## src/rtl/bgn_layer_sequencer.sv

```systemverilog
// bgn_layer_sequencer: top-level control FSM for the bgn_inference accelerator.
// Accepts one inference on an ap_ctrl_chain handshake and launches each layer
// loop module in order. It also keeps latency and inference-count profiling
// registers and a sticky protocol-error flag.
// Optional feature: define BGN_SEQ_WATCHDOG_EN to enable the per-layer watchdog
// abort. With the macro undefined, timeout is tied to 0.
module bgn_layer_sequencer #(
  parameter int unsigned N_LAYERS   = 2,
  parameter int unsigned CNT_W      = 32,
  parameter int unsigned WDOG_LIMIT = 4096
) (
  input  logic                       clock,
  input  logic                       reset,
  input  logic                       ap_start,
  output logic                       ap_ready,
  output logic                       ap_done,
  output logic                       ap_idle,
  input  logic                       ap_continue,
  output logic [N_LAYERS-1:0]        layer_start,
  input  logic [N_LAYERS-1:0]        layer_ready,
  input  logic [N_LAYERS-1:0]        layer_done,
  output logic [$clog2(N_LAYERS):0]  cur_layer,
  output logic [CNT_W-1:0]           total_cycles,
  output logic [CNT_W-1:0]           infer_count,
  output logic                       protocol_err,
  output logic                       timeout
);

  localparam int unsigned IDX_W = $clog2(N_LAYERS) + 1;
  localparam logic [IDX_W-1:0] LAST_IDX = IDX_W'(N_LAYERS - 1);

  typedef enum logic [1:0] {
    S_IDLE   = 2'd0,
    S_LAUNCH = 2'd1,
    S_RUN    = 2'd2,
    S_DONE   = 2'd3
  } state_t;

  state_t                state, state_d;
  logic [IDX_W-1:0]      idx, idx_d;
  logic [CNT_W-1:0]      busy_cnt, busy_inc;
  logic [N_LAYERS-1:0]   idx_onehot, active_mask;
  logic                  busy, sel_ready, sel_done;
  logic                  start_accept, enter_done;
  logic                  stray_pulse, multi_done;
  logic                  wdog_expire;

  // Layer select and handshake qualification
  assign idx_onehot  = N_LAYERS'(1) << idx;
  assign busy        = (state == S_LAUNCH) || (state == S_RUN);
  assign active_mask = busy ? idx_onehot : '0;
  assign sel_ready   = |(layer_ready & idx_onehot);
  assign sel_done    = |(layer_done & idx_onehot);
  assign stray_pulse = |((layer_ready | layer_done) & ~active_mask);
  assign multi_done  = |(layer_done & (layer_done - N_LAYERS'(1)));
  assign busy_inc    = (&busy_cnt) ? busy_cnt : busy_cnt + CNT_W'(1);

  // Outputs are pure decodes of registered state (ap_ready also gates ap_start)
  assign ap_idle     = (state == S_IDLE);
  assign ap_ready    = (state == S_IDLE) && ap_start;
  assign ap_done     = (state == S_DONE);
  assign layer_start = (state == S_LAUNCH) ? idx_onehot : '0;
  assign cur_layer   = idx;

  // State and layer-index registers
  always_ff @(posedge clock or posedge reset) begin
    if (reset) begin
      state <= S_IDLE;
      idx   <= '0;
    end else begin
      state <= state_d;
      idx   <= idx_d;
    end
  end

  // Next-state logic; a layer's done (with or without ready) advances directly
  always_comb begin
    state_d      = state;
    idx_d        = idx;
    start_accept = 1'b0;
    enter_done   = 1'b0;
    case (state)
      S_IDLE: begin
        if (ap_start) begin
          state_d      = S_LAUNCH;
          idx_d        = '0;
          start_accept = 1'b1;
        end
      end
      S_LAUNCH, S_RUN: begin
        if (sel_done) begin
          if (idx == LAST_IDX) begin
            state_d    = S_DONE;
            enter_done = 1'b1;
          end else begin
            state_d = S_LAUNCH;
            idx_d   = idx + IDX_W'(1);
          end
        end else if (wdog_expire) begin
          state_d    = S_DONE;
          enter_done = 1'b1;
        end else if ((state == S_LAUNCH) && sel_ready) begin
          state_d = S_RUN;
        end
      end
      S_DONE: begin
        if (ap_continue) begin
          state_d = S_IDLE;
        end
      end
      default: state_d = S_IDLE;
    endcase
  end

  // Busy-cycle profiling, inference counter and sticky protocol error
  always_ff @(posedge clock or posedge reset) begin
    if (reset) begin
      busy_cnt     <= '0;
      total_cycles <= '0;
      infer_count  <= '0;
      protocol_err <= 1'b0;
    end else begin
      if (start_accept) begin
        busy_cnt <= '0;
      end else if (busy) begin
        busy_cnt <= busy_inc;
      end
      // busy_inc includes the cycle that takes us into DONE
      if (enter_done) begin
        total_cycles <= busy_inc;
      end
      if ((state == S_DONE) && ap_continue && !(&infer_count)) begin
        infer_count <= infer_count + CNT_W'(1);
      end
      if (stray_pulse || multi_done) begin
        protocol_err <= 1'b1;
      end
    end
  end

`ifdef BGN_SEQ_WATCHDOG_EN
  localparam int unsigned WD_W = $clog2(WDOG_LIMIT + 1);

  logic [WD_W-1:0] wdog_cnt;

  assign wdog_expire = busy && !sel_done && (wdog_cnt == WD_W'(WDOG_LIMIT - 1));

  // Per-layer cycle counter, restarted whenever a layer is launched
  always_ff @(posedge clock or posedge reset) begin
    if (reset) begin
      wdog_cnt <= '0;
      timeout  <= 1'b0;
    end else begin
      if (start_accept || (busy && sel_done)) begin
        wdog_cnt <= '0;
      end else if (busy) begin
        wdog_cnt <= wdog_cnt + WD_W'(1);
      end
      if (wdog_expire) begin
        timeout <= 1'b1;
      end
    end
  end
`else
  logic unused_wdog_limit;

  // Watchdog removed: never aborts
  assign wdog_expire       = 1'b0;
  assign timeout           = 1'b0;
  assign unused_wdog_limit = ^WDOG_LIMIT;
`endif

endmodule

```

## config.mk

```make
export PLATFORM = asap7
export DESIGN_NAME = bgn_layer_sequencer
export DESIGN_NICKNAME = d
export VERILOG_FILES = /design/src/rtl/bgn_layer_sequencer.sv
export SDC_FILE = /design/constraint.sdc
export NUM_CORES = 1
export LEC_CHECK = 0
export BUFFER_PORTS_ARGS = -buffer_cell BUFx4_ASAP7_75t_R
export CAP_MARGIN = 40
export CORE_MARGIN = 1
export CORE_UTILIZATION = 51
export CORNER = TC
export DETAILED_ROUTE_END_ITERATION = 12
export GPL_TIMING_DRIVEN = 1
export PLACE_DENSITY = 0.75
export SYNTH_ARGS = -nofsm -noshare
export SYNTH_HDL_FRONTEND = slang
export SYNTH_SLANG_ARGS = --single-unit
```

## constraint.sdc

```tcl
# times in ps, capacitances in fF
create_clock -name clock -period 490 [get_ports clock]
set_clock_uncertainty 20 [all_clocks]
set_input_delay 24.5 -clock clock [delete_from_list [all_inputs] [get_ports clock]]
set_output_delay 24.5 -clock clock [all_outputs]
set_load 0.5 [all_outputs]
```

Word-level counts from Yosys, hierarchy flattened
Index checks and enable logic that the tools add are counted.

cells by class
  add/sub/neg operators = 4
  $mul = 0
  divide/modulo/power cells = 0
  order comparisons = 0
  equality and inequality tests = 9
  shift-type cells = 1
  multiplexer cells = 20
  bitwise operators = 6
  reduce and logical (&&, ||, !) cells = 19

operator list
  kind                   count
  $mux 32                3
  $add 32x1->32 const B  2
  $reduce_and 32->1      2
  $mux 2                 10
  $reduce_or 2->1        5
  $and 2x2->2            4
  $ne 2x2->1 const B     3
  $pmux 2 s3             1
  $mux 1                 5
  $eq 2x1->1 const B     2
  $eq 2x2->1 const B     2
  $logic_and 1x1->1      4
  $pmux 2 s2             1
  $reduce_and 4->1       1
  $reduce_bool 2->1      2
  $ne 3x3->1 const B     1
  $reduce_and 3->1       1
  $add 2x1->2 const B    1
  $logic_not 2->1        1
  $logic_or 1x1->1       2
  $ne 2x1->1 const B     1
  $not 2->2              1
  $or 2x2->2             1
  $shl 1x2->2 const A    1
  other kinds (2)        2

storage, ports and cells
  register bits = 101
  bits in latches = 0
  memory bits (writable) = 0
  bits in read-only memories = 0
  bits of input ports = 8
  output and inout port bits = 73
  logic and storage cells = 65
  memories = 0

Logic depth before layout (Yosys ltp)
Gate-level depths: netlist of the first run.

  depth in word-level cells = 7
  mapped depth = 8
  mapped depth without buffers = 7

Worst setup path before layout of the first run
No wires, ideal clock.

  kind = reg-to-reg
  from = reg infer_count[1]
  to = reg infer_count[27]
  library setup time = 24.2 ps
  arrival time = 362.8 ps
  required time = 445.8 ps
  slack = 83.0 ps
  cell stages (with the launch flop) = 8
  buffers on the path = 1
  clock period less this slack = 407.0 ps
  path through = DFFASRHQNx1 > OR5x1 > OR4x1 > OR3x1 > OR4x1 > BUFx6f > OR5x1 > XNOR2x1

between the ends
  longest elaborated chain between the ends = 3
  elaborated cells between the ends (all ways) = 4
  classes of those cells = add/sub: 1; reduce/logical: 3

ends and longest elaborated chain
  item                                                   line  text
  from (decl)                                            24    output logic [CNT_W-1:0] infer_count,
  from (signal assigned)                                 133   infer_count <= infer_count + CNT_W'(1);
  branches (longest 3 deep; another with $add 32x1->32)  -

Parallel ways; which one is timed is not known.
A chain may end at the register's enable or synchronous reset.

Worst setup path after layout of the first run
  from = reg busy_cnt[2]
  to = reg total_cycles[31]

between the ends
  longest elaborated chain between the ends = 2
  elaborated cells between the ends (all ways) = 3
  classes of those cells = add/sub: 1; mux: 1; reduce/logical: 1

ends and longest elaborated chain
  item                                                line  text
  from (decl)                                         41    logic [CNT_W-1:0] busy_cnt, busy_inc;
  from (signal assigned)                              126   busy_cnt <= busy_inc;
  $add 32x1->32 or $reduce_and 32->1 (tied branches)  56    assign busy_inc = (&busy_cnt) ? busy_cnt : busy_cnt + CNT_W'(1);
  $mux 32 (*)                                         56
  to (signal assigned)                                130   total_cycles <= busy_inc;
  to (decl)                                           23    output logic [CNT_W-1:0] total_cycles,

Every way passes the cells marked *; elsewhere a longest branch is shown, timed or not.

==> results by group, run 1 <==
Power
  – Pwr/cell area: 3190 mW/mm^2
  – Post-layout power: 315 uW
  – Net Sw Frac: between 20% and 30%
  – Psw: 90.1 uW
  – Power share of the combinational group: 5.0%
  – Int Power: 225 uW
  – Clock power frac: 46.2%
  – Part of the power in registers: about half
  – Maximum vdd drop: about 0.0013 V
  – P_leak: 0.0912 uW

Cells and area
  – Area grow syn2layout: 20.9%
  – Leading cell types in the layout, fill and taps excluded: 107 x INVx1, 101 x DFFASRHQNx1, 101 x TIEHIx1
  – Commonest non-fill, non-tap cell in the layout: INVx1
  – Final core occ: 63.2%
  – Fraction of layout cells with a size suffix above 1: 28.7%
  – # diodes: 0
  – Fin nets: between 700 and 800
  – FILL cells: between 800 and 900
  – Final cell count without fillers: between 800 and 900

CTS
  – Clk sink count: 101
  – Num CTS Buffers: 9
  – CTS root buf: BUFx4
  – Post-CTS setup buffer count: 0
  – PostCTS Resize Cnt: 0
  – CTS clk-pin slew, worst paths: about 29 ps
  – H-tree levels: 3
  – TritonCTS clock tree: done
  – Number of hold buffers added after CTS: 13
  – Clock Path Buffers: 2
  – Clk Latency, worst-skew pair: around 67 ps

Drt
  – Wire length on M3: 839 um
  – Wirelength per Cell: 1.89 um
  – M4 routed WL: about 140 um
  – Top Layer Used: M5
  – Post-route antenna net violation count: 0
  – Final WL: roughly 1600 um
  – Via Count: 5800
  – Vias per Instance: 6.90
  – M2 Routed Length: 563 um
  – Post-route DRC violation count: 0
  – Initial DRC count: around 190
  – Router iterations before antenna repair: 4

Floorplanning
  – Die height: between 10 and 15 um
  – # rows: 46
  – Initial core utilization: 52.3%
  – I/O pin count: 81
  – Die outline area: 215 um^2
  – Core area: 156 um^2
  – Die Width: 14.7 um

Setup path
  – Critical-path cell list: OR5x1, OR5x1, OR3x1, OR4x1, OA211x2, AOI21x1
  – Crit-path leading delay family: simple AND/OR/NAND/NOR gates
  – Worst Setup Path Type: reg -> reg
  – Startpoint types: register
  – WP data required: around 520 ps
  – Most frequent CP cell: OR5x1
  – Crit-path max FO: 11
  – Slowest CP cell: OR5x1
  – Arrival @ worst endpoint: 472 ps
  – Worst path bufs/invs: 0
  – Flop2flop setup slack: 46 ps
  – CP endpoint kind: register
  – Largest stage delay, worst path: 86 ps

Yosys
  – Cell accounting for the most synthesized area: DFFASRHQNx1
  – Mapped Avg Cell Area: 0.146 um^2
  – Main combinational cell family by area after synthesis: compound AO/OA/AOI/OAI gates
  – Cell area after synthesis: between 80 and 90 um^2
  – Synth cell types: 32
  – FF+latch count, synth: 101
  – Compound-Gate Fraction of Synth Area: 21.1%
  – Synthesized instance count: 559
  – Synth warnings: 1
  – Top cells by area, synth: DFFASRHQNx1 47%, XNOR2x2 7.5%, INVx1 5.8%, AO21x1 4.5%, AO22x1 3.9%
  – Adder-cell share of the synthesized area: 0%
  – Top-area cell type share of the netlist area: a little under half
  – Sequential area share after synthesis: 46.9%
  – Simple-gate share of the synthesized area: 14.6%
  – Xor and xnor area share after synthesis: 8.94%

Worst hold path
  – Worst Hold Class: in -> async

Global route
  – Largest net degree at the start of global routing: 55
  – Tot GR Track Use: 9.18%
  – Vias in the first global route: 5453
  – Grt total ovfl: 0
  – First-pass GRT wire length: 2580 um

STA
  – RSZ-0062 raised after global routing: false
  – Max Clk Rate: 2.25 GHz
  – Max-slew violation count: 0
  – Crit share post-route: 90.6%
  – Final Worst Setup Slack: 46.1 ps
  – Worst-margin pin slew: 210 ps
  – Slew HR: roughly a third
  – Final Setup Violations: 0
  – Tmin final: 444 ps
  – Total Neg Setup Slack: 0 ps
  – Final hold viol count: 0

Status
  – Status: completed

Placed design
  – Port bufs: 79
  – # placed instances: 812
  – Dpl hpwl: 1160 um
  – Final GP Congestion: slightly above 0.6
  – Place WS: 47.9 ps

Job
  – Max-Cap Viols: 0
==> tightest hold or removal path: stages <==
cell and delay (ps):
BUFx2 15, BUFx4 24, BUFx2 20, INVx3 10, BUFx6f 29
==> layout make-up <==
| class | instances | area [um^2] | share of cell area [%] |
|---|---|---|---|
| inverters | 108 | 4.75 | 4.81 |
| clock buffers | 14 | 1.75 | 1.77 |
| well taps | 92 | 2.68 | 2.72 |
| multi-input cells | 321 | 36.5 | 36.9 |
| clock inverters | 2 | 0.146 | 0.148 |
| repair buffers | 101 | 10.2 | 10.3 |
| tie cells | 102 | 4.46 | 4.52 |
| flip-flops and latches | 101 | 38.3 | 38.8 |
==> flip-flops by register name, summed over array words and instances, names as in the netlist <==
signal / count
state: 2
protocol_err: 1
infer_count: 32
cur_layer: 2
total_cycles: 32
busy_cnt: 32
==> Yosys cell counts (all sizes together) <==
cell / instances
INV: 108
DFFASRHQN: 101
XNOR2: 44
AO21: 42
OR3: 28
BUF: 27
AO22: 25
OAI21: 24
OR4: 23
OR2: 15
AND2: 14
NAND2: 14
OA21: 12
OA22: 12
OR5: 11
NOR2: 10
AOI21: 8
AOI22: 8
AND3: 7
AO221: 6
AO32: 5
OA211: 4
AND4: 3
OAI22: 3
NOR3: 2
TIEHI: 1
TIELO: 1
XOR2: 1
==> cells by family after synthesis <==
| group | Yosys count |
|---|---|
| and+or+nand+nor | 127 |
| xor gates and xnor gates | 45 |
| buffers and inverters | 135 |
| AOI/OAI and AO/OA | 149 |
| other | 2 |
| DFF | 101 |
==> power groups by stage <==
stage / Combinational [uW] / Sequential, uW / Clock (uW)
floorplan: 9.77 / 159 / 0
finish: 15.8 / 154 / 146
global route: 17.0 / 153 / 155
CTS: 15.6 / 154 / 147
global placement: 13.1 / 159 / 0
detailed placement: 14.3 / 159 / 0
==> final timing paths <==
check / end / cells after the start / from
max reg2reg: total_cycles[31] / 6 / busy_cnt[2]
min in group clock: cur_layer[0] / 5 / layer_done[0]
max: total_cycles[31] / 6 / busy_cnt[2]
max in group asynchronous: total_cycles[10] / 5 / reset
min reg2reg: total_cycles[29] / 1 / total_cycles[29]
min: busy_cnt[18] / 5 / reset
==> per-layer routing <==
layer	track usage, %	up-vias
M6	0	0
M3	19.8	355
M4	2.20	57
M7	0	-
M5	2.60	0
M1	-	2147
M2	20.1	3241
==> per-stage QoR <==
stage / instance area, um^2 / hold slack, ps
final: 98.8 / 0.455
after CTS: 98.8 / 2.82
after global routing: 98.8 / 2.13
after floorplan: 86.1 / 19.6
after global placement: 95.5 / 37.0
after detailed placement: 95.9 / 31.3
Note: power is estimated with default switching activity, not from simulation.
==> inputs of run 2 (changes only) <==
--- a/config.mk
+++ b/config.mk
@@ -10,6 +10,7 @@
 export CORE_MARGIN = 1
 export CORE_UTILIZATION = 51
 export CORNER = TC
+export CTS_BUF_LIST = BUFx2_ASAP7_75t_R BUFx4_ASAP7_75t_R BUFx8_ASAP7_75t_R
 export DETAILED_ROUTE_END_ITERATION = 12
 export GPL_TIMING_DRIVEN = 1
 export PLACE_DENSITY = 0.75
==> run 2 against run 1 <==
Worst hold slack got worse by 0.43 ps; die area did not move; setup slack got worse by 0.40 ps; sequential power barely moved; utilization fell by 0.19 points; clock-buffer cell count fell by 2; cell count did not move.
==> results by group, run 2 (synthesis results as in run 1) <==
CTS
  – Num CTS Buffers: 9 (unchanged)
  – Clk Latency, worst-skew pair: 67 ps (about the same)
  – H-tree levels: 3 (unchanged)
  – PostCTS Resize Cnt: 0 (unchanged)
  – Clock Path Buffers: 2 (unchanged)
  – Clk sink count: 101 (unchanged)
  – TritonCTS clock tree: done
  – CTS clk-pin slew, worst paths: 30 ps (about the same)
  – CTS root buf: BUFx4

STA
  – Slew HR: 34.1% (-0.34 points)
  – Total Neg Setup Slack: 0 ps (unchanged)
  – Worst-margin pin slew: 211 ps (+1.08 ps)
  – Max-slew violation count: 0 (unchanged)
  – Crit share post-route: 90.7% (about the same)
  – Final Setup Violations: 0 (unchanged)
  – Max Clk Rate: 2.25 GHz (about the same)
  – Final hold viol count: 0 (unchanged)
  – Tmin final: 444 ps (+0.395 ps)
  – RSZ-0062 raised after global routing: false

Global route
  – Vias in the first global route: 5452 (-0.018%)
  – Largest net degree at the start of global routing: 55 (unchanged)
  – Grt total ovfl: 0 (unchanged)
  – Tot GR Track Use: 9.18% (about the same)
  – M4 usage: 2.20% (unchanged)
  – First-pass GRT wire length: 2590 um (about the same)
  – Grt M2 use: 20.1% (about the same)
  – Global routing M3 resource utilization: 19.8% (unchanged)
  – Grt peak-use layer: M2

Power
  – P_leak: 0.0907 uW (-0.56%)
  – Pwr/cell area: 3040 mW/mm^2 (-4.7%)
  – Maximum vdd drop: 0.00126 V (-2.3%)

Floorplanning
  – Initial core utilization: 52.3% (unchanged)
  – Die outline area: 215 um^2 (unchanged)
  – # rows: 46 (unchanged)
  – Die height: 14.7 um (unchanged)
  – I/O pin count: 81 (unchanged)
  – Die Width: 14.7 um (unchanged)
  – Core area: 156 um^2 (unchanged)

Drt
  – Initial DRC count: 171 (-9.5%)
  – Post-route antenna net violation count: 0 (unchanged)
  – Vias per Instance: 6.92 (+0.28%)
  – Wirelength per Cell: 1.88 um (-0.32%)
  – Router iterations before antenna repair: 6 (+2)
  – Via Count: 5816 (+0.28%)
  – Post-route DRC violation count: 0 (unchanged)
  – Final WL: 1580 um (-0.32%)

Setup path
  – Flop2flop setup slack: 46 ps (about the same)
  – CP endpoint kind: register
  – Critical R2R Capture: total_cycles[31]
  – RR Startpoint: busy_cnt[2]
  – Worst Setup Path Type: reg -> reg
  – WP data required: 518 ps (about the same)
  – Startpoint types: register
  – Crit-path max FO: 11 (unchanged)
  – Arrival @ worst endpoint: 472 ps (about the same)
  – Reg2Reg Depth: 6 (unchanged)

Worst hold path
  – Worst Hold Class: in -> async

Cells and area
  – # diodes: 0 (unchanged)
  – Fin nets: 752 (unchanged)
  – Fraction of layout cells with a size suffix above 1: 28.7% (unchanged)
  – Biggest regs: busy_cnt (32), infer_count (32), total_cycles (32)
  – Area of the multi-input gates: 36.5 um^2 (unchanged)
  – FILL cells: 840 (+0.12%)
  – Area grow syn2layout: 20.5%
  – Final cell count without fillers: 841 (unchanged)
  – FF/Latch Area: 38.3 um^2 (unchanged)
  – Commonest non-fill, non-tap cell in the layout: INVx1
  – Leading cell types in the layout, fill and taps excluded: 107 x INVx1, 101 x DFFASRHQNx1, 101 x TIEHIx1

Job
  – Max-Cap Viols: 0 (unchanged)

Placed design
  – Final GP Congestion: 0.607 (unchanged)
  – Port bufs: 79 (unchanged)
  – # placed instances: 812 (unchanged)
  – Dpl hpwl: 1160 um (unchanged)

Status
  – Status: completed
-- run 2: cell count changes in the layout (fill, tap and decap cells not counted) --
cell and change:
INVx2 +2, BUFx10 -2
-- run 2: cell type report --
cell class	instances	share of cell area, %
Timing Repair Buffer	101	10.4
Multi-Input combinational cell	321	37.0
Clock inverter	4	0.267
Clock buffer	12	1.36
Tap cell	92	2.72
Sequential cell	101	38.9
Tie cell	102	4.53
Inverter	108	4.83
-- run 2: stage by stage --
step / hold slack, ps / area [um^2] / utilization, % / setup WS (ps) / total power [uW]
floorplan: 19.6 / 86.1 / - / 83.0 / 169
global placement: 37.0 / 95.5 / 61.1 / 52.5 / 172
detailed placement: 31.3 / 95.9 / 61.4 / 47.9 / 173
CTS: 3.04 / 98.5 / 63.0 / 49.3 / 300
global route: 2.38 / 98.5 / 63.0 / 34.9 / 309
finish: 0.0221 / 98.5 / 63.0 / 45.7 / 299
-- run 2: metal layers --
layer	up-vias	wire, um
M6	0	0
M2	3235	556
M3	375	832
M7	-	0
M4	59	149
M5	0	43
M1	2147	-
-- run 2: how the worst max path moves through the flow --
stage | startpoint | to | depth (start not counted)
final | busy_cnt[2] | total_cycles[31] | 6
after global routing | busy_cnt[2] | busy_cnt[20] | 7
after CTS | busy_cnt[2] | total_cycles[31] | 6
after detailed placement | busy_cnt[2] | total_cycles[31] | 6
after global placement | busy_cnt[2] | total_cycles[31] | 6
after floorplan | infer_count[1] | infer_count[27] | 7
-- run 2: critical path, cell delays in order, from the launching register on --
cell and delay, ps:
DFFASRHQNx1 80, OR5x1 67, OR5x1 86, OR3x1 59, OR4x1 57, OA211x2 41
AOI21x1 14
-- run 2: power by group --
group	internal (uW)	switching, uW
clock	51.5	78.2
combinational	3.82	12.0
sequential	154	0
-- run 2: timing repair --
action,in CTS,in global routing
hold buffers,13,0
endpoints found under the hold margin,27,0
setup buffers,0,0
